The PDK used here is IHP SG13G2 with a modified .lib file: the timing, capacitance and power values were changed, while the .lef, .gds and wire RC files are unchanged. All results below are for the modified .lib, and differ from what the original PDK gives.

$ cat config.mk
export PLATFORM = ihp-sg13g2
export DESIGN_NAME = match_seq_gen
export DESIGN_NICKNAME = d
export VERILOG_FILES = /design/src/rtl/match_pkg.sv /design/src/rtl/lfsr8.sv /design/src/rtl/match_seq_gen.sv
export SDC_FILE = /design/constraint.sdc
export NUM_CORES = 1
export LEC_CHECK = 0
export BUFFER_PORTS_ARGS = -buffer_cell sg13g2_buf_2
export CELL_PAD_IN_SITES_DETAIL_PLACEMENT = 1
export CELL_PAD_IN_SITES_GLOBAL_PLACEMENT = 2
export CORE_AREA = 24 24 101 104
export CTS_CLUSTER_SIZE = 6
export DETAILED_ROUTE_END_ITERATION = 7
export DIE_AREA = 0 0 125 128
export GPL_TIMING_DRIVEN = 1
export LIB_FILES = /design/modified/sg13g2_stdcell_typ_1p20V_25C.lib
export PLACE_DENSITY_LB_ADDON = 0.1
export SYNTH_ARGS = -nofsm -noshare
export SYNTH_HDL_FRONTEND = slang
export SYNTH_SLANG_ARGS = --single-unit
$ cat constraint.sdc
create_clock -name clk -period 1.5 [get_ports clk]
set_input_delay 0.45 -clock clk [delete_from_list [all_inputs] [get_ports clk]]
set_output_delay 0.45 -clock clk [all_outputs]
set_load 0.02 [all_outputs]
$ cat src/rtl/match_pkg.sv
// Shared definitions for the A/B equality-run stimulus generator:
// one-hot FSM states, default detector threshold and LFSR tap mask.
package match_pkg;

  typedef enum logic [3:0] {
    GS_IDLE  = 4'b0001,
    GS_RUN   = 4'b0010,
    GS_BREAK = 4'b0100,
    GS_DONE  = 4'b1000
  } gstate_e;

  localparam int THRESH_DEF = 4;

  // Fibonacci taps 8,6,5,4 mapped onto bits 7,5,4,3
  localparam logic [7:0] LFSR_TAPS = 8'b1011_1000;

endpackage

$ cat src/rtl/lfsr8.sv
// 8-bit Fibonacci LFSR; shifts left when enabled, output is the MSB.
module lfsr8 import match_pkg::*; #(
  parameter logic [7:0] SEED = 8'hA5
) (
  input  logic clk,
  input  logic rst_n,
  input  logic en_i,
  output logic bit_o
);

  logic [7:0] lfsr_q;

  always_ff @(posedge clk or negedge rst_n) begin
    if (!rst_n)    lfsr_q <= SEED;
    else if (en_i) lfsr_q <= {lfsr_q[6:0], ^(lfsr_q & LFSR_TAPS)};
  end

  assign bit_o = lfsr_q[7];

endmodule

$ cat src/rtl/match_seq_gen.sv
// A/B equality-run stimulus transmitter. Data source selected by
// MATCH_GEN_LFSR_EN (LFSR) or, when undefined, an alternating 0,1,... bit.
module match_seq_gen import match_pkg::*; #(
  parameter int         LEN_W  = 6,
  parameter int         THRESH = THRESH_DEF,
  parameter logic [7:0] SEED   = 8'hA5
) (
  input  logic             clk,
  input  logic             reset,
  input  logic             start,
  input  logic [LEN_W-1:0] run_len,
  input  logic             tail_mismatch,
  output logic             A,
  output logic             B,
  output logic             valid,
  output logic             busy,
  output logic             done,
  output logic [LEN_W-1:0] exp_hits
);

  localparam logic [LEN_W-1:0] TH = LEN_W'(THRESH);

  gstate_e          state_q, state_d;
  logic [LEN_W-1:0] cnt_q, cnt_d;
  logic [LEN_W-1:0] hits_q, hits_d;
  logic             tail_q, tail_d;
  logic             a_q, a_d, b_q, b_d;
  logic             valid_q, valid_d, busy_q, busy_d, done_q, done_d;
  logic             start_acc, emit_run, emit_brk, d;

  always_comb begin
    state_d   = state_q;
    cnt_d     = cnt_q;
    tail_d    = tail_q;
    hits_d    = hits_q;
    start_acc = 1'b0;
    case (state_q)
      GS_IDLE: begin
        if (start) begin
          start_acc = 1'b1;
          cnt_d     = run_len;
          tail_d    = tail_mismatch;
          hits_d    = (run_len >= TH) ? (run_len - TH + LEN_W'(1)) : '0;
          if (run_len != '0)     state_d = GS_RUN;
          else if (tail_mismatch) state_d = GS_BREAK;
          else                    state_d = GS_DONE;
        end
      end
      GS_RUN: begin
        cnt_d = cnt_q - LEN_W'(1);
        if (cnt_q == LEN_W'(1)) state_d = tail_q ? GS_BREAK : GS_DONE;
      end
      GS_BREAK: state_d = GS_DONE;
      GS_DONE:  state_d = GS_IDLE;
      default:  state_d = GS_IDLE;
    endcase
  end

  // Outputs are registered from the next state so they line up with state_q.
  assign emit_run = (state_d == GS_RUN);
  assign emit_brk = (state_d == GS_BREAK);

`ifdef MATCH_GEN_LFSR_EN
  lfsr8 #(.SEED(SEED)) u_lfsr (
    .clk   (clk),
    .rst_n (reset),
    .en_i  (emit_run | emit_brk),
    .bit_o (d)
  );
`else
  logic tgl_q, tgl_d;
  logic unused_seed;
  assign unused_seed = ^SEED;

  // Each accepted start restarts the pattern at 0; only RUN cycles toggle it.
  assign d     = start_acc ? 1'b0 : tgl_q;
  assign tgl_d = emit_run ? ~d : d;

  always_ff @(posedge clk or negedge reset) begin
    if (!reset) tgl_q <= 1'b0;
    else        tgl_q <= tgl_d;
  end
`endif

  always_comb begin
    valid_d = emit_run | emit_brk;
    a_d     = valid_d & d;
    b_d     = emit_run ? d : (emit_brk ? ~d : 1'b0);
    busy_d  = (state_d != GS_IDLE);
    done_d  = (state_d == GS_DONE);
  end

  always_ff @(posedge clk or negedge reset) begin
    if (!reset) begin
      state_q <= GS_IDLE;
      cnt_q   <= '0;
      tail_q  <= 1'b0;
      hits_q  <= '0;
      a_q     <= 1'b0;
      b_q     <= 1'b0;
      valid_q <= 1'b0;
      busy_q  <= 1'b0;
      done_q  <= 1'b0;
    end else begin
      state_q <= state_d;
      cnt_q   <= cnt_d;
      tail_q  <= tail_d;
      hits_q  <= hits_d;
      a_q     <= a_d;
      b_q     <= b_d;
      valid_q <= valid_d;
      busy_q  <= busy_d;
      done_q  <= done_d;
    end
  end

  assign A        = a_q;
  assign B        = b_q;
  assign valid    = valid_q;
  assign busy     = busy_q;
  assign done     = done_q;
  assign exp_hits = hits_q;

endmodule

$ cat ihp-sg13g2_excerpts/config.mk
# Excerpt of ihp-sg13g2/config.mk
# The design's config.mk overrides what is set with ?=.
export DONT_USE_CELLS += \
sg13g2_lgcp_1 \
sg13g2_sighold \
sg13g2_slgcp_1 \
sg13g2_dfrbp_2
export CORE_MARGIN ?= 17.5
export PLACE_DENSITY ?= 0.65
export MIN_ROUTING_LAYER    ?= Metal2
export MAX_ROUTING_LAYER    ?= Metal5
$ cat ihp-sg13g2_excerpts/tech.lef
# Excerpt of ihp-sg13g2/lef/sg13g2_tech.lef
LAYER Metal2
  TYPE ROUTING ;
  DIRECTION VERTICAL ;
  PITCH 0.48 ;
  WIDTH 0.20 ;
END Metal2
LAYER Metal3
  TYPE ROUTING ;
  DIRECTION HORIZONTAL ;
  PITCH 0.42 ;
  WIDTH 0.20 ;
END Metal3
LAYER Metal4
  TYPE ROUTING ;
  DIRECTION VERTICAL ;
  PITCH 0.48 ;
  WIDTH 0.20 ;
END Metal4
LAYER Metal5
  TYPE ROUTING ;
  DIRECTION HORIZONTAL ;
  PITCH 0.42 ;
  WIDTH 0.20 ;
END Metal5
# Excerpt of ihp-sg13g2/lef/sg13g2_stdcell.lef
SITE CoreSite
  CLASS CORE ;
  SIZE 0.48 BY 3.78 ;
END CoreSite
$ cat ihp-sg13g2_excerpts/setRC.tcl
# Excerpt of ihp-sg13g2/setRC.tcl
# kohm/um and pF/um, for estimates until the routed wires are extracted.
set_layer_rc -layer Metal2 -resistance 2.53519E-03 -capacitance 1.69121E-04
set_layer_rc -layer Metal3 -resistance 1.54329E-03 -capacitance 1.82832E-04
set_layer_rc -layer Metal4 -resistance 6.31424E-04 -capacitance 1.66454E-04
set_layer_rc -layer Metal5 -resistance 6.84051E-04 -capacitance 8.57431E-05
set_wire_rc -signal -resistance 2.07259E-03 -capacitance 1.73072E-04
set_wire_rc -clock -resistance 2.48603E-03 -capacitance 1.44812E-04
$ cat ihp-sg13g2_excerpts/modified/cells.lib
/* modified .lib: these are not the original PDK's values */
/* An excerpt, not the whole library; the values are the modified ones that the flow read. Cells:
   for some kinds of gate, the type with the most total area after synthesis of the first run. Some
   cells of the worst setup path after layout of the first run are included. Delay tables are given
   for some arcs of that path, cut to the rows and columns near its slews and loads. The other
   tables are samples, cut to their first index points. Other cells, attributes and tables are
   omitted. */
/* /design/modified/sg13g2_stdcell_typ_1p20V_25C.lib (modified) */
library (sg13g2_stdcell_typ_1p20V_25C) {
  delay_model : table_lookup;
  capacitive_load_unit (1,pf);
  leakage_power_unit : "1pW";
  time_unit : "1ns";
  voltage_unit : "1V";
  nom_voltage : 1.2;
  power_lut_template (POWER_7x7ds1) {
    variable_1 : input_transition_time;
    variable_2 : total_output_net_capacitance;
  }
  lu_table_template (TIMING_DELAY_7x7ds1) {
    variable_1 : input_net_transition;
    variable_2 : total_output_net_capacitance;
  }
  power_lut_template (passive_POWER_7x1ds1) {
    variable_1 : input_transition_time;
  }
  cell (sg13g2_a21oi_1) {
    area : 9.072;
    pin (Y) {
      direction : "output";
      function : "!((A1*A2)+B1)";
      max_capacitance : 0.3;
      timing () {
        related_pin : "A2";
        timing_sense : negative_unate;
        timing_type : combinational;
        cell_rise (TIMING_DELAY_7x7ds1) {
          index_1 ("0.0186, 0.0966, 0.174");
          index_2 ("0.001, 0.0234");
          values ( \
            "0.0445059, 0.151025", \
            "0.0673308, 0.177906", \
            "0.0811102, 0.200456" \
          );
        }
      }
    }
    pin (A1) {
      direction : "input";
      capacitance : 0.00262211;
      rise_capacitance : 0.00259775;
      fall_capacitance : 0.00264647;
    }
    pin (A2) {
      direction : "input";
      capacitance : 0.00265306;
      rise_capacitance : 0.00269336;
      fall_capacitance : 0.00261275;
    }
    pin (B1) {
      direction : "input";
      capacitance : 0.00250411;
      rise_capacitance : 0.00256546;
      fall_capacitance : 0.00244278;
    }
  }
  cell (sg13g2_a221oi_1) {
    area : 14.5152;
    cell_leakage_power : 170.484;
    pin (Y) {
      direction : "output";
      function : "!((A1*A2)+(B1*B2)+C1)";
      max_capacitance : 0.3;
      internal_power () {
        related_pin : "C1";
        rise_power (POWER_7x7ds1) {
          index_1 ("0.0186, 0.0966, 0.174");
          index_2 ("0.001, 0.0234");
          values ( \
            "0.0042873, 0.00464676", \
            "0.00412247, 0.00437183", \
            "0.00427731, 0.00437753" \
          );
        }
      }
    }
    pin (A1) {
      direction : "input";
      capacitance : 0.0025809;
      rise_capacitance : 0.00255889;
      fall_capacitance : 0.00260291;
    }
    pin (A2) {
      direction : "input";
      capacitance : 0.00261215;
      rise_capacitance : 0.00265416;
      fall_capacitance : 0.00257015;
    }
    pin (B1) {
      direction : "input";
      capacitance : 0.00254434;
      rise_capacitance : 0.0025371;
      fall_capacitance : 0.00255158;
    }
    pin (B2) {
      direction : "input";
      capacitance : 0.00262791;
      rise_capacitance : 0.00268417;
      fall_capacitance : 0.00257167;
    }
    pin (C1) {
      direction : "input";
      capacitance : 0.00248463;
      rise_capacitance : 0.00255203;
      fall_capacitance : 0.00241723;
    }
  }
  cell (sg13g2_and2_1) {
    area : 9.072;
    cell_leakage_power : 253.202;
    pin (X) {
      direction : "output";
      function : "(A*B)";
      max_capacitance : 0.3;
      timing () {
        related_pin : "A";
        timing_sense : positive_unate;
        timing_type : combinational;
        cell_rise (TIMING_DELAY_7x7ds1) {
          index_1 ("0.0186, 0.0966");
          index_2 ("0.001, 0.0234");
          values ( \
            "0.0676235, 0.137784", \
            "0.100457, 0.17161" \
          );
        }
      }
    }
    pin (A) {
      direction : "input";
      capacitance : 0.00223745;
      rise_capacitance : 0.00223905;
      fall_capacitance : 0.00223585;
    }
    pin (B) {
      direction : "input";
      capacitance : 0.00223179;
      rise_capacitance : 0.00227876;
      fall_capacitance : 0.00218481;
    }
  }
  cell (sg13g2_buf_1) {
    area : 7.2576;
    pin (X) {
      direction : "output";
      function : "A";
      max_capacitance : 0.3;
      timing () {
        related_pin : "A";
        timing_sense : positive_unate;
        timing_type : combinational;
        cell_rise (TIMING_DELAY_7x7ds1) {
          index_1 ("0.0966, 0.174, 0.3294");
          index_2 ("0.0234, 0.039");
          values ( \
            "0.135797, 0.175516", \
            "0.155409, 0.195052", \
            "0.184461, 0.224029" \
          );
        }
      }
    }
    pin (A) {
      direction : "input";
      capacitance : 0.00237656;
      rise_capacitance : 0.00240737;
      fall_capacitance : 0.00234575;
    }
  }
  cell (sg13g2_buf_4) {
    area : 14.5152;
    cell_leakage_power : 586.996;
    pin (X) {
      direction : "output";
      function : "A";
      max_capacitance : 1.2;
    }
    pin (A) {
      direction : "input";
      capacitance : 0.00388726;
      rise_capacitance : 0.00405216;
      fall_capacitance : 0.00372237;
    }
  }
  cell (sg13g2_dfrbpq_1) {
    area : 48.9888;
    cell_leakage_power : 622.83;
    pin (Q) {
      direction : "output";
      function : "IQ";
      max_capacitance : 0.3;
      timing () {
        related_pin : "CLK";
        timing_sense : non_unate;
        timing_type : rising_edge;
        cell_rise (TIMING_DELAY_7x7ds1) {
          index_1 ("0.0186, 0.0966, 0.174");
          index_2 ("0.0234, 0.039");
          values ( \
            "0.257005, 0.307252", \
            "0.301254, 0.351635", \
            "0.33089, 0.381258" \
          );
        }
      }
    }
    pin (CLK) {
      direction : "input";
      capacitance : 0.00371137;
      rise_capacitance : 0.00397893;
      fall_capacitance : 0.00339922;
      internal_power () {
        rise_power (passive_POWER_7x1ds1) {
          index_1 ("0.0186, 0.0966, 0.174");
          values ( \
            "0.00961072, 0.00927463, 0.0092976" \
          );
        }
      }
    }
    pin (D) {
      direction : "input";
      capacitance : 0.00190229;
      rise_capacitance : 0.00188877;
      fall_capacitance : 0.00191582;
    }
    pin (RESET_B) {
      direction : "input";
      capacitance : 0.00681612;
      rise_capacitance : 0.00682943;
      fall_capacitance : 0.00680503;
    }
    ff (IQ,IQN) {
      clear : "RESET_B'";
      clocked_on : "CLK";
      next_state : "D";
    }
  }
  cell (sg13g2_inv_1) {
    area : 5.4432;
    cell_leakage_power : 71.1936;
    pin (Y) {
      direction : "output";
      function : "!(A)";
      max_capacitance : 0.3;
      timing () {
        related_pin : "A";
        timing_sense : negative_unate;
        timing_type : combinational;
        cell_rise (TIMING_DELAY_7x7ds1) {
          index_1 ("0.0186, 0.0966");
          index_2 ("0.001, 0.0234, 0.039");
          values ( \
            "0.0168631, 0.0696155, 0.105072", \
            "0.0326634, 0.104451, 0.14132" \
          );
        }
      }
    }
    pin (A) {
      direction : "input";
      capacitance : 0.00341227;
      rise_capacitance : 0.00347385;
      fall_capacitance : 0.00335069;
    }
  }
  cell (sg13g2_mux2_1) {
    area : 18.144;
    cell_leakage_power : 243.876;
    pin (X) {
      direction : "output";
      function : "(!S*A0)+(S*A1)";
      max_capacitance : 0.3;
      timing () {
        related_pin : "A0";
        timing_sense : positive_unate;
        timing_type : combinational;
        cell_rise (TIMING_DELAY_7x7ds1) {
          index_1 ("0.0186, 0.0966, 0.174");
          index_2 ("0.001, 0.0234, 0.039");
          values ( \
            "0.101091, 0.191455, 0.248255", \
            "0.146533, 0.237323, 0.294246", \
            "0.177456, 0.269389, 0.326495" \
          );
        }
      }
    }
    pin (A0) {
      direction : "input";
      capacitance : 0.00264152;
      rise_capacitance : 0.00268186;
      fall_capacitance : 0.00260118;
    }
    pin (A1) {
      direction : "input";
      capacitance : 0.00274038;
      rise_capacitance : 0.00278056;
      fall_capacitance : 0.0027002;
    }
    pin (S) {
      direction : "input";
      capacitance : 0.00479779;
      rise_capacitance : 0.00484176;
      fall_capacitance : 0.00475383;
    }
  }
  cell (sg13g2_nand2_1) {
    area : 7.2576;
    cell_leakage_power : 176.303;
    pin (Y) {
      direction : "output";
      function : "!(A*B)";
      max_capacitance : 0.3;
      timing () {
        related_pin : "B";
        timing_sense : negative_unate;
        timing_type : combinational;
        cell_fall (TIMING_DELAY_7x7ds1) {
          index_1 ("0.0966, 0.174");
          index_2 ("0.001, 0.0234");
          values ( \
            "0.0734241, 0.203024", \
            "0.0909846, 0.241522" \
          );
        }
      }
    }
    pin (A) {
      direction : "input";
      capacitance : 0.00285707;
      rise_capacitance : 0.00289836;
      fall_capacitance : 0.00281578;
    }
    pin (B) {
      direction : "input";
      capacitance : 0.00294834;
      rise_capacitance : 0.00306507;
      fall_capacitance : 0.0028316;
    }
  }
  cell (sg13g2_nor3_1) {
    area : 9.072;
    cell_leakage_power : 161.643;
    pin (Y) {
      direction : "output";
      function : "!(A+B+C)";
      max_capacitance : 0.3;
      timing () {
        related_pin : "A";
        timing_sense : negative_unate;
        timing_type : combinational;
        cell_rise (TIMING_DELAY_7x7ds1) {
          index_1 ("0.0186, 0.0966");
          index_2 ("0.001, 0.0234, 0.039");
          values ( \
            "0.0644839, 0.231506, 0.346199", \
            "0.0859656, 0.254507, 0.36956" \
          );
        }
      }
    }
    pin (A) {
      direction : "input";
      capacitance : 0.00370351;
      rise_capacitance : 0.00365326;
      fall_capacitance : 0.00375374;
    }
    pin (B) {
      direction : "input";
      capacitance : 0.00371738;
      rise_capacitance : 0.00370556;
      fall_capacitance : 0.00372921;
    }
    pin (C) {
      direction : "input";
      capacitance : 0.00356547;
      rise_capacitance : 0.0036607;
      fall_capacitance : 0.00347025;
    }
  }
  cell (sg13g2_o21ai_1) {
    area : 9.072;
    cell_leakage_power : 188.694;
    pin (Y) {
      direction : "output";
      function : "!((A1+A2)*B1)";
      max_capacitance : 0.3;
      timing () {
        related_pin : "A1";
        timing_sense : negative_unate;
        timing_type : combinational;
        cell_rise (TIMING_DELAY_7x7ds1) {
          index_1 ("0.0186, 0.0966");
          index_2 ("0.001, 0.0234, 0.039");
          values ( \
            "0.0681783, 0.2281, 0.337604", \
            "0.0972553, 0.261153, 0.370945" \
          );
        }
      }
      internal_power () {
        related_pin : "B1";
        rise_power (POWER_7x7ds1) {
          index_1 ("0.0186, 0.0966, 0.174");
          index_2 ("0.001, 0.0234");
          values ( \
            "0.00126008, 0.0016422", \
            "0.00114597, 0.00146658", \
            "0.00125629, 0.00135895" \
          );
        }
      }
    }
    pin (A1) {
      direction : "input";
      capacitance : 0.00320297;
      rise_capacitance : 0.00329097;
      fall_capacitance : 0.00311497;
    }
    pin (A2) {
      direction : "input";
      capacitance : 0.00317357;
      rise_capacitance : 0.00335116;
      fall_capacitance : 0.00299598;
    }
    pin (B1) {
      direction : "input";
      capacitance : 0.00304915;
      rise_capacitance : 0.00313464;
      fall_capacitance : 0.00296366;
    }
  }
  cell (sg13g2_or2_1) {
    area : 9.072;
    pin (X) {
      direction : "output";
      function : "(A+B)";
      max_capacitance : 0.3;
      timing () {
        related_pin : "B";
        timing_sense : positive_unate;
        timing_type : combinational;
        cell_rise (TIMING_DELAY_7x7ds1) {
          index_1 ("0.0186, 0.0966, 0.174");
          index_2 ("0.0234, 0.039");
          values ( \
            "0.144914, 0.198203", \
            "0.187805, 0.241276", \
            "0.215198, 0.26847" \
          );
        }
      }
    }
    pin (A) {
      direction : "input";
      capacitance : 0.00283906;
      rise_capacitance : 0.00282819;
      fall_capacitance : 0.00284992;
    }
    pin (B) {
      direction : "input";
      capacitance : 0.00264169;
      rise_capacitance : 0.0027013;
      fall_capacitance : 0.00258206;
    }
  }
  cell (sg13g2_or3_1) {
    area : 12.7008;
    pin (X) {
      direction : "output";
      function : "(A+B+C)";
      max_capacitance : 0.3;
      timing () {
        related_pin : "C";
        timing_sense : positive_unate;
        timing_type : combinational;
        cell_rise (TIMING_DELAY_7x7ds1) {
          index_1 ("0.174, 0.3294");
          index_2 ("0.039, 0.0648");
          values ( \
            "0.279579, 0.367474", \
            "0.322565, 0.410114" \
          );
        }
      }
    }
    pin (A) {
      direction : "input";
      capacitance : 0.00298336;
      rise_capacitance : 0.00299553;
      fall_capacitance : 0.00297121;
    }
    pin (B) {
      direction : "input";
      capacitance : 0.00290677;
      rise_capacitance : 0.00294904;
      fall_capacitance : 0.00286451;
    }
    pin (C) {
      direction : "input";
      capacitance : 0.00276354;
      rise_capacitance : 0.0028743;
      fall_capacitance : 0.0026528;
    }
  }
  cell (sg13g2_or4_1) {
    area : 14.5152;
    cell_leakage_power : 181.199;
    pin (X) {
      direction : "output";
      function : "(A+B+C+D)";
      max_capacitance : 0.3;
    }
    pin (A) {
      direction : "input";
      capacitance : 0.00297603;
      rise_capacitance : 0.00299117;
      fall_capacitance : 0.00296088;
    }
    pin (B) {
      direction : "input";
      capacitance : 0.00287172;
      rise_capacitance : 0.00291209;
      fall_capacitance : 0.00283137;
    }
    pin (C) {
      direction : "input";
      capacitance : 0.00283405;
      rise_capacitance : 0.00289268;
      fall_capacitance : 0.00277543;
    }
    pin (D) {
      direction : "input";
      capacitance : 0.00273963;
      rise_capacitance : 0.00285956;
      fall_capacitance : 0.00261971;
    }
  }
  cell (sg13g2_xnor2_1) {
    area : 14.5152;
    cell_leakage_power : 383.691;
    pin (Y) {
      direction : "output";
      function : "!(A^B)";
      max_capacitance : 0.3;
      timing () {
        related_pin : "A";
        timing_sense : non_unate;
        timing_type : combinational;
        cell_rise (TIMING_DELAY_7x7ds1) {
          index_1 ("0.0186, 0.0966");
          index_2 ("0.001, 0.0234");
          values ( \
            "0.0516763, 0.177094", \
            "0.0778409, 0.207654" \
          );
        }
      }
    }
    pin (A) {
      direction : "input";
      capacitance : 0.00522826;
      rise_capacitance : 0.00525913;
      fall_capacitance : 0.0051974;
    }
    pin (B) {
      direction : "input";
      capacitance : 0.00473213;
      rise_capacitance : 0.00475194;
      fall_capacitance : 0.00471232;
    }
  }
}
Results with the modified .lib:
* Cells and area after synthesis of the first run, for the excerpt's cell types
** Instances and area
- dfrbpq_1 :: number 22, total area 1077.8 um2
- o21ai_1 :: number 13, total area 117.9 um2
- a221oi_1 :: number 5, total area 72.6 um2
- mux2_1 :: number 4, total area 72.6 um2
- nor3_1 :: number 8, total area 72.6 um2
- nand2_1 :: number 8, total area 58.1 um2
- inv_1 :: number 10, total area 54.4 um2
- buf_4 :: number 3, total area 43.5 um2
- xnor2_1 :: number 3, total area 43.5 um2
- or4_1 :: number 2, total area 29.0 um2
- a21oi_1 :: number 3, total area 27.2 um2
- and2_1 :: number 3, total area 27.2 um2
- or2_1 :: number 3, total area 27.2 um2
- or3_1 :: number 2, total area 25.4 um2
- types not in the excerpt (15) :: number 36, total area 379.2 um2
- total :: number 125, total area 2128.3 um2

* Worst setup path after layout of the first run, arc by arc
With extracted wires. A load is pins plus wire; the timer also models wire resistance, so a delay can differ from the table's value at that load.
** Start of the path
- Path kind :: reg-to-reg
- Clock arrival at the launching flip-flop :: 0.1748 ns
** Arcs
- dfrbpq_1 :: timing arc CLK->Q, edges rise->rise, input wire delay 0.0000 ns, slew at the input 0.0427 ns, fanout 5, load 0.0261 pF, arc delay 0.2792 ns, arrival at the output 0.4539 ns
- or2_1 :: timing arc B->X, edges rise->rise, input wire delay 0.0004 ns, slew at the input 0.1296 ns, fanout 7, load 0.0342 pF, arc delay 0.2360 ns, arrival at the output 0.6903 ns
- or3_1 :: timing arc C->X, edges rise->rise, input wire delay 0.0004 ns, slew at the input 0.1776 ns, fanout 8, load 0.0425 pF, arc delay 0.2917 ns, arrival at the output 0.9824 ns
- buf_1 :: timing arc A->X, edges rise->rise, input wire delay 0.0016 ns, slew at the input 0.2191 ns, fanout 7, load 0.0338 pF, arc delay 0.1901 ns, arrival at the output 1.1741 ns
- nand2_1 :: timing arc B->Y, edges rise->fall, input wire delay 0.0004 ns, slew at the input 0.1312 ns, fanout 2, load 0.0080 pF, arc delay 0.1250 ns, arrival at the output 1.2995 ns
- a21oi_1 :: timing arc A2->Y, edges fall->rise, input wire delay 0.0001 ns, slew at the input 0.0825 ns, fanout 1, load 0.0030 pF, arc delay 0.0729 ns, arrival at the output 1.3724 ns
** End of the path
- Arrival time :: 1.3725 ns
- Required time :: 1.5426 ns
- Setup slack :: 0.1701 ns

Results with the modified .lib:
==> summary.md, run 1 <==
| Metric | Value |
|---|---|
| Drt drc | `0` |
| Cts bufs inserted | `5` |
| Clock tree buffer depth | `2` |
| Area of the multi-input gates | `920 sq um` |
| Hold WC Path Type | `reg -> reg` |
| Register area | `0.00108 sq mm` |
| Max-cap violations | `0` |
| Crit path kind | `reg -> reg` |
| Setup bufs post-CTS | `0` |
| Netlist cell types | `29` |
| Initial antenna violation count | `0` |
| Skew-Pair Late Insertion Delay | `180 ps` |
| Starting Density | `36.7%` |
| Hold Slack | `341 ps` |
| Site Rows | `20` |
| Htree depth | `2` |
| IO Pins | `21` |
| CORE AREA | `0.00581 sq mm` |
| Setup crit start kind | `flop` |
| Leakage | `0.313 uW` |
| Top cells by count, synth | `dfrbpq_1, o21ai_1, inv_1` |
| Post-synthesis mux area share | `3.41%` |
| Max Fclk | `752 MHz` |
| Vias/cell | `6.24` |
| Layout area overhead | `13.3%` |
| Max-fanout violation count | `0` |
| Worst slew pin tran | `219 ps` |
| Final min period | `1330 ps` |
| Most frequent cell after synthesis | `dfrbpq_1` |
| Total gr overflow | `0` |
| Compound-cell area share of the yosys netlist | `12.5%` |
| Maximum vdd drop | `4.69 mV` |
| Final Hold Vio Count | `0` |
| Post-route clock period utilization | `88.7%` |
| Pin count of the biggest net entering global routing | `9` |
| CP Max Fanout | `8` |
| P per Cell Area | `843 mW/mm^2` |
| Outcome | `finished clean` |
| CP arrival | `1370 ps` |
| CTS Hold Bufs | `0` |
| Final nets | `167` |
| Post-synth top area share | `50.6%` |
| Tap cells | `0` |
| Layout cell share with drive strength beyond 1 | `22.3%` |
| I/O Buffers | `20` |
| Max Slew Vio Count | `0` |
| Slew HR | `91.3%` |
| RSZ-0062 raised after global routing | `false` |
| CP endpoint kind | `flop` |
| Worst r2r path cells | `5` |
| Final setup vio count | `0` |
| Vias in the first global route | `1043` |
| Sequential share of the synthesized area | `50.6%` |
| DIE AREA | `0.0160 sq mm` |
| Top cells by area, synth | `dfrbpq_1, o21ai_1, a221oi_1, mux2_1, nor3_1` |
| Drt wl/cell | `28.1 um` |
| # resized after CTS | `0` |
| XOR/XNOR share of the synthesized area | `2.05%` |
| Synth Flop Type | `dfrbpq_1` |
| Data required, critical path | `1540 ps` |
| Yosys Warn Count | `1` |
| Syn avg cell area | `17.0 sq um` |
| Flops & latches, synth | `22` |
| CTS tree | `done` |
| Synth Instances | `125` |
| Die height | `128 um` |
| WHS Path Cells | `2` |
| WL final | `4410 um` |
| Die W | `125 um` |
| Post-synthesis cell area | `0.00213 sq mm` |
| Mapped Nets | `135` |
| First drt pass iteration count | `4` |
| Final Wtd Congestion | `0.480` |
| Final ANT Viol Nets | `0` |
| Global-route wire length before repair | `6930 um` |
| Via count | `980` |
| Clock slew at reported path FFs | `50 ps` |
| Worst Skew | `5.03 ps` |
| Layout fillers | `412` |
| Simple-Gate Fraction of Synth Area | `25.2%` |
| Ant. Diodes | `0` |
| Largest family of logic cells by synthesized area | `simple AND/OR/NAND/NOR gates` |
| Drt initial violations | `39` |
| Clock tree sinks | `22` |
| Root buf cell | `buf_4` |
| Fin util | `41.5%` |
| Detailed placement HPWL | `3470 um` |
| Fin Setup TNS | `0 ps` |
| Area leader, netlist | `dfrbpq_1` |
| Tot GR Track Use | `4.00%` |
==> state kept, by name, indices dropped and copies added (netlist names) <==
| register | flops |
|---|---|
| B | 1 |
| done | 1 |
| cnt_q | 6 |
| tail_q | 1 |
| tgl_q | 1 |
| valid | 1 |
| A | 1 |
| exp_hits | 6 |
| busy | 1 |
| state_q | 3 |
==> critical path, stage by stage, from the launching register on <==
cell and delay, ps:
dfrbpq_1 280, or2_1 240, or3_1 290, buf_1 190, nand2_1 120, a21oi_1 70
==> routing by layer <==
layer	routed length, um	GRT usage, %	share of wire (%)
Metal2	2460	10.1	56
Metal3	1890	6.38	43
Metal4	58	0	1.3
Metal5	0	0	0
==> metrics by stage <==
| stage | area, sq um | cells | setup slack (ps) | power (uW) |
|---|---|---|---|---|
| finish | 2410 | 157 | 170 | 2030 |
| global route | 2410 | 157 | 46.5 | 2150 |
| CTS | 2410 | 157 | 131 | 2060 |
| detailed placement | 2310 | 150 | 136 | 1700 |
| global placement | 2310 | 150 | 142 | 1680 |
| floorplan | 2130 | 125 | 302 | 1490 |
==> power by group <==
group | internal (uW) | total, uW | switching [uW]
clock network | 189 | 351 | 162
registers | 975 | 1090 | 114
logic | 244 | 593 | 349
==> kinds of logic (layout without fill, tap and decap cells) <==
| kind of cell | after synthesis | after routing |
|---|---|---|
| AO/OA/AOI/OAI | 25 | 25 |
| buffers and inverters | 15 | 47 |
| AND/OR/NAND/NOR | 56 | 56 |
| XOR/XNOR | 3 | 3 |
| flip-flops | 22 | 22 |
| multiplexers | 4 | 4 |
==> path summary, 6_finish.rpt <==
check / startpoint / slack [ps] / endpoint
min: exp_hits[3] / 340 / exp_hits[3]
min in group asynchronous: reset / 540 / exp_hits[4]
max reg2reg: done / 170 / B
max: done / 170 / B
min reg2reg: exp_hits[3] / 340 / exp_hits[3]
max in group asynchronous: reset / 730 / cnt_q[1]
==> layout by cell type (no fill, tap or decap), drive strengths merged, types with 2 or more instances in the layout <==
master / synthesis / routed
nand2b: 3 / 3
mux2: 4 / 4
buf: 5 / 37
xnor2: 3 / 3
dfrbpq: 22 / 22
a21o: 3 / 3
or2: 3 / 3
nand3b: 2 / 2
or3: 2 / 2
nand2: 10 / 10
nor4: 3 / 3
nor2: 10 / 10
nor2b: 3 / 3
inv: 10 / 10
o21ai: 13 / 13
or4: 2 / 2
and2: 3 / 3
a21oi: 3 / 3
nand3: 4 / 4
a221oi: 5 / 5
nor3: 10 / 10
==> final cells by class <==
type | count | share of cell area, %
clock buffer | 7 | 4.21
inverter | 10 | 2.26
multi-input combinational | 88 | 38.1
sequential | 22 | 44.7
timing repair buffer | 30 | 10.7
No activity file was read; power rests on OpenSTA's default activity.
==> inputs of run 2 (changes only) <==
--- a/config.mk
+++ b/config.mk
@@ -8,10 +8,11 @@
 export BUFFER_PORTS_ARGS = -buffer_cell sg13g2_buf_2
 export CELL_PAD_IN_SITES_DETAIL_PLACEMENT = 1
 export CELL_PAD_IN_SITES_GLOBAL_PLACEMENT = 2
-export CORE_AREA = 24 24 101 104
+export CORE_AREA = 24 24 98 101
+export CTS_BUF_LIST = sg13g2_buf_8 sg13g2_buf_16
 export CTS_CLUSTER_SIZE = 6
 export DETAILED_ROUTE_END_ITERATION = 7
-export DIE_AREA = 0 0 125 128
+export DIE_AREA = 0 0 122 125
 export GPL_TIMING_DRIVEN = 1
 export LIB_FILES = /design/modified/sg13g2_stdcell_typ_1p20V_25C.lib
 export PLACE_DENSITY_LB_ADDON = 0.1
==> constraint.sdc (replaced) <==
create_clock -name clk -period 1.7 [get_ports clk]
set_input_delay 0.51 -clock clk [delete_from_list [all_inputs] [get_ports clk]]
set_output_delay 0.51 -clock clk [all_outputs]
set_load 0.05 [all_outputs]
Results with the modified .lib:
==> summary.md, run 2 (same netlist as run 1, synthesis figures left out) <==
| Metric | Value |
|---|---|
| Via count | `962 (-1.8%)` |
| Outcome | `finished clean` |
| Worst Skew | `2.60 ps (-2.43 ps)` |
| Drt drc | `0 (unchanged)` |
| Clock slew at reported path FFs | `30 ps (-20 ps)` |
| Final min period | `1350 ps` |
| Area of the multi-input gates | `920 sq um (unchanged)` |
| Final setup vio count | `0 (unchanged)` |
| Clock tree buffer depth | `2 (unchanged)` |
| Fin Setup TNS | `0 ps (unchanged)` |
| DIE AREA | `0.0153 sq mm (-4.7%)` |
| Final nets | `163 (-2.4%)` |
| Layout cell share with drive strength beyond 1 | `20.3% (-2.0 points)` |
| Vias/cell | `6.29 (+0.73%)` |
| CP endpoint kind | `flop` |
| Layout area overhead | `13.0%` |
| CP delay by family, top | `simple AND/OR/NAND/NOR gates` |
| Data required, critical path | `1690 ps (+150 ps)` |
| Maximum vdd drop | `3.94 mV (-16%)` |
| GR Util Metal4 | `0% (unchanged)` |
| Cell internal pwr | `1320 uW (-6.6%)` |
| Detailed placement HPWL | `3260 um (-5.9%)` |
| CTS Hold Bufs | `0 (unchanged)` |
| # resized after CTS | `0 (unchanged)` |
| Hold WC Path Type | `reg -> reg` |
| Most used cell, CP | `or3_1` |
| Cts bufs inserted | `5 (unchanged)` |
| Global-route wire length before repair | `6620 um (-4.5%)` |
| Slowest CP cell | `or3_1` |
| Tot GR Track Use | `3.95% (-0.049 points)` |
| Drt wl/cell | `27.6 um (-1.9%)` |
| WL final | `4220 um (-4.4%)` |
| Tap cells | `0 (unchanged)` |
| Hold Slack | `332 ps (-9.59 ps)` |
| Register area | `0.00108 sq mm (unchanged)` |
| Clock tree sinks | `22 (unchanged)` |
| Sw Share | `33.5% (+2.8 points)` |
| Most common cell after layout, fill and taps aside | `dfrbpq_1` |
| Die height | `125 um (-2.3%)` |
| Layout fillers | `375 (-9.0%)` |
| Pin count of the biggest net entering global routing | `9 (unchanged)` |
| CP Cell Sequence | `buf_2 -> nand2b_2 -> or3_1 -> buf_1 -> nor2_1 -> or3_1` |
| Vias in the first global route | `1060 (+1.6%)` |
| Post-route clock period utilization | `79.5%` |
| Critical path buffers and inverters | `2 (+1)` |
| Max-fanout violation count | `0 (unchanged)` |
| Final Wtd Congestion | `0.468 (-2.5%)` |
| Initial antenna violation count | `0 (unchanged)` |
| Final Hold Vio Count | `0 (unchanged)` |
| Metal3 usage | `6.26% (-0.12 points)` |
| Starting Density | `40.1% (+3.4 points)` |
| CP Max Fanout | `8 (unchanged)` |
| Slew HR | `89.7% (-1.5 points)` |
| Max Slew Vio Count | `0 (unchanged)` |
| P per Cell Area | `822 mW/mm^2 (-2.5%)` |
| Skew-Pair Late Insertion Delay | `130 ps (-50 ps)` |
| IO Pins | `21 (unchanged)` |
| Commonest non-fill, non-tap cells in the layout | `dfrbpq_1, buf_2, o21ai_1` |
| CP max stage delay | `310 ps (+20 ps)` |
| RSZ-0062 raised after global routing | `false` |
| CORE AREA | `0.00531 sq mm (-8.6%)` |
| CTS tree | `done` |
| Ant. Diodes | `0 (unchanged)` |
| Fin util | `45.3% (+3.8 points)` |
| Sequential share of power | `49.4% (-4.2 points)` |
| Crit path kind | `in -> reg` |
| CP arrival | `1350 ps (-20 ps)` |
| Root buf cell | `buf_8` |
| Clock share of power | `20.2% (+2.9 points)` |
| Htree depth | `2 (unchanged)` |
| Setup bufs post-CTS | `0 (unchanged)` |
| I/O Buffers | `20 (unchanged)` |
| First drt pass iteration count | `4 (unchanged)` |
| Metal2 Track Usage GR | `9.89% (-0.21 points)` |
| Die W | `122 um (-2.4%)` |
| Max-cap violations | `0 (unchanged)` |
| Setup crit start kind | `input port` |
| Max Fclk | `740 MHz` |
| Leakage | `0.267 uW (-15%)` |
| Total gr overflow | `0 (unchanged)` |
| Drt initial violations | `71 (+82%)` |
| GRT Max-Usage Layer | `Metal2` |
| Site Rows | `19 (-5.0%)` |
| Final ANT Viol Nets | `0 (unchanged)` |
| Worst slew pin tran | `257 ps (+38.0 ps)` |
| Combinational power share | `30.4% (+1.2 points)` |
| Switching power | `662 uW (+6.1%)` |
## run 2: changes by cell type in the layout (fill, tap and decap cells not counted)
cell   previous run  this run
buf_8             0         5
buf_4             7         0
buf_1             8         6
buf_2            22        20
inv_1            10        12
## run 2: worst register-to-register path: cells and delay by family, from the launching register on
family	cells	stage delay [ps]
multiplexers	1	250
AND/OR/NAND/NOR	2	370
AO/OA/AOI/OAI	1	130
flip-flops	1	240
buffers and inverters	1	130
## run 2: path summary, 6_finish.rpt
check                             from     endpoint  slack [ps]  cells after the start
max                              start        tgl_q         350                      6
min                        exp_hits[0]  exp_hits[0]         330                      2
max reg2reg                       done     cnt_q[2]         400                      5
min reg2reg                exp_hits[0]  exp_hits[0]         330                      2
max in group asynchronous        reset   state_q[0]         710                      2
min in group asynchronous        reset  exp_hits[4]         660                      1
## run 2: area by class of cell
cell class / count / area share, %
clock buffer: 5 / 4.90
clock inverter: 2 / 0.452
sequential: 22 / 44.8
timing repair buffer: 26 / 9.35
inverter: 10 / 2.26
multi-input combinational: 88 / 38.2
## run 2: through the flow
step	power, uW	cells	instance area [sq um]	worst slack [ps]
finish	1980	153	2410	349
global route	2090	153	2410	272
CTS	2000	153	2410	335
detailed placement	1590	146	2280	207
global placement	1580	146	2280	262
floorplan	1420	125	2130	413
## run 2: routing by layer
metal	wire length (um)	part of all wire, %	up-vias
Metal1	-	-	508
Metal2	2310	55	441
Metal3	1850	44	13
Metal4	57	1.4	0
Metal5	0	0	-
## run 2: power by group through the flow
| stage | Clock [uW] | Combinational (uW) | Sequential, uW |
|---|---|---|---|
| after floorplan | 0 | 318 | 1100 |
| final | 399 | 602 | 977 |
| after global routing | 434 | 659 | 996 |
| after detailed placement | 0 | 609 | 980 |
| after CTS | 409 | 615 | 977 |
| after global placement | 0 | 608 | 973 |
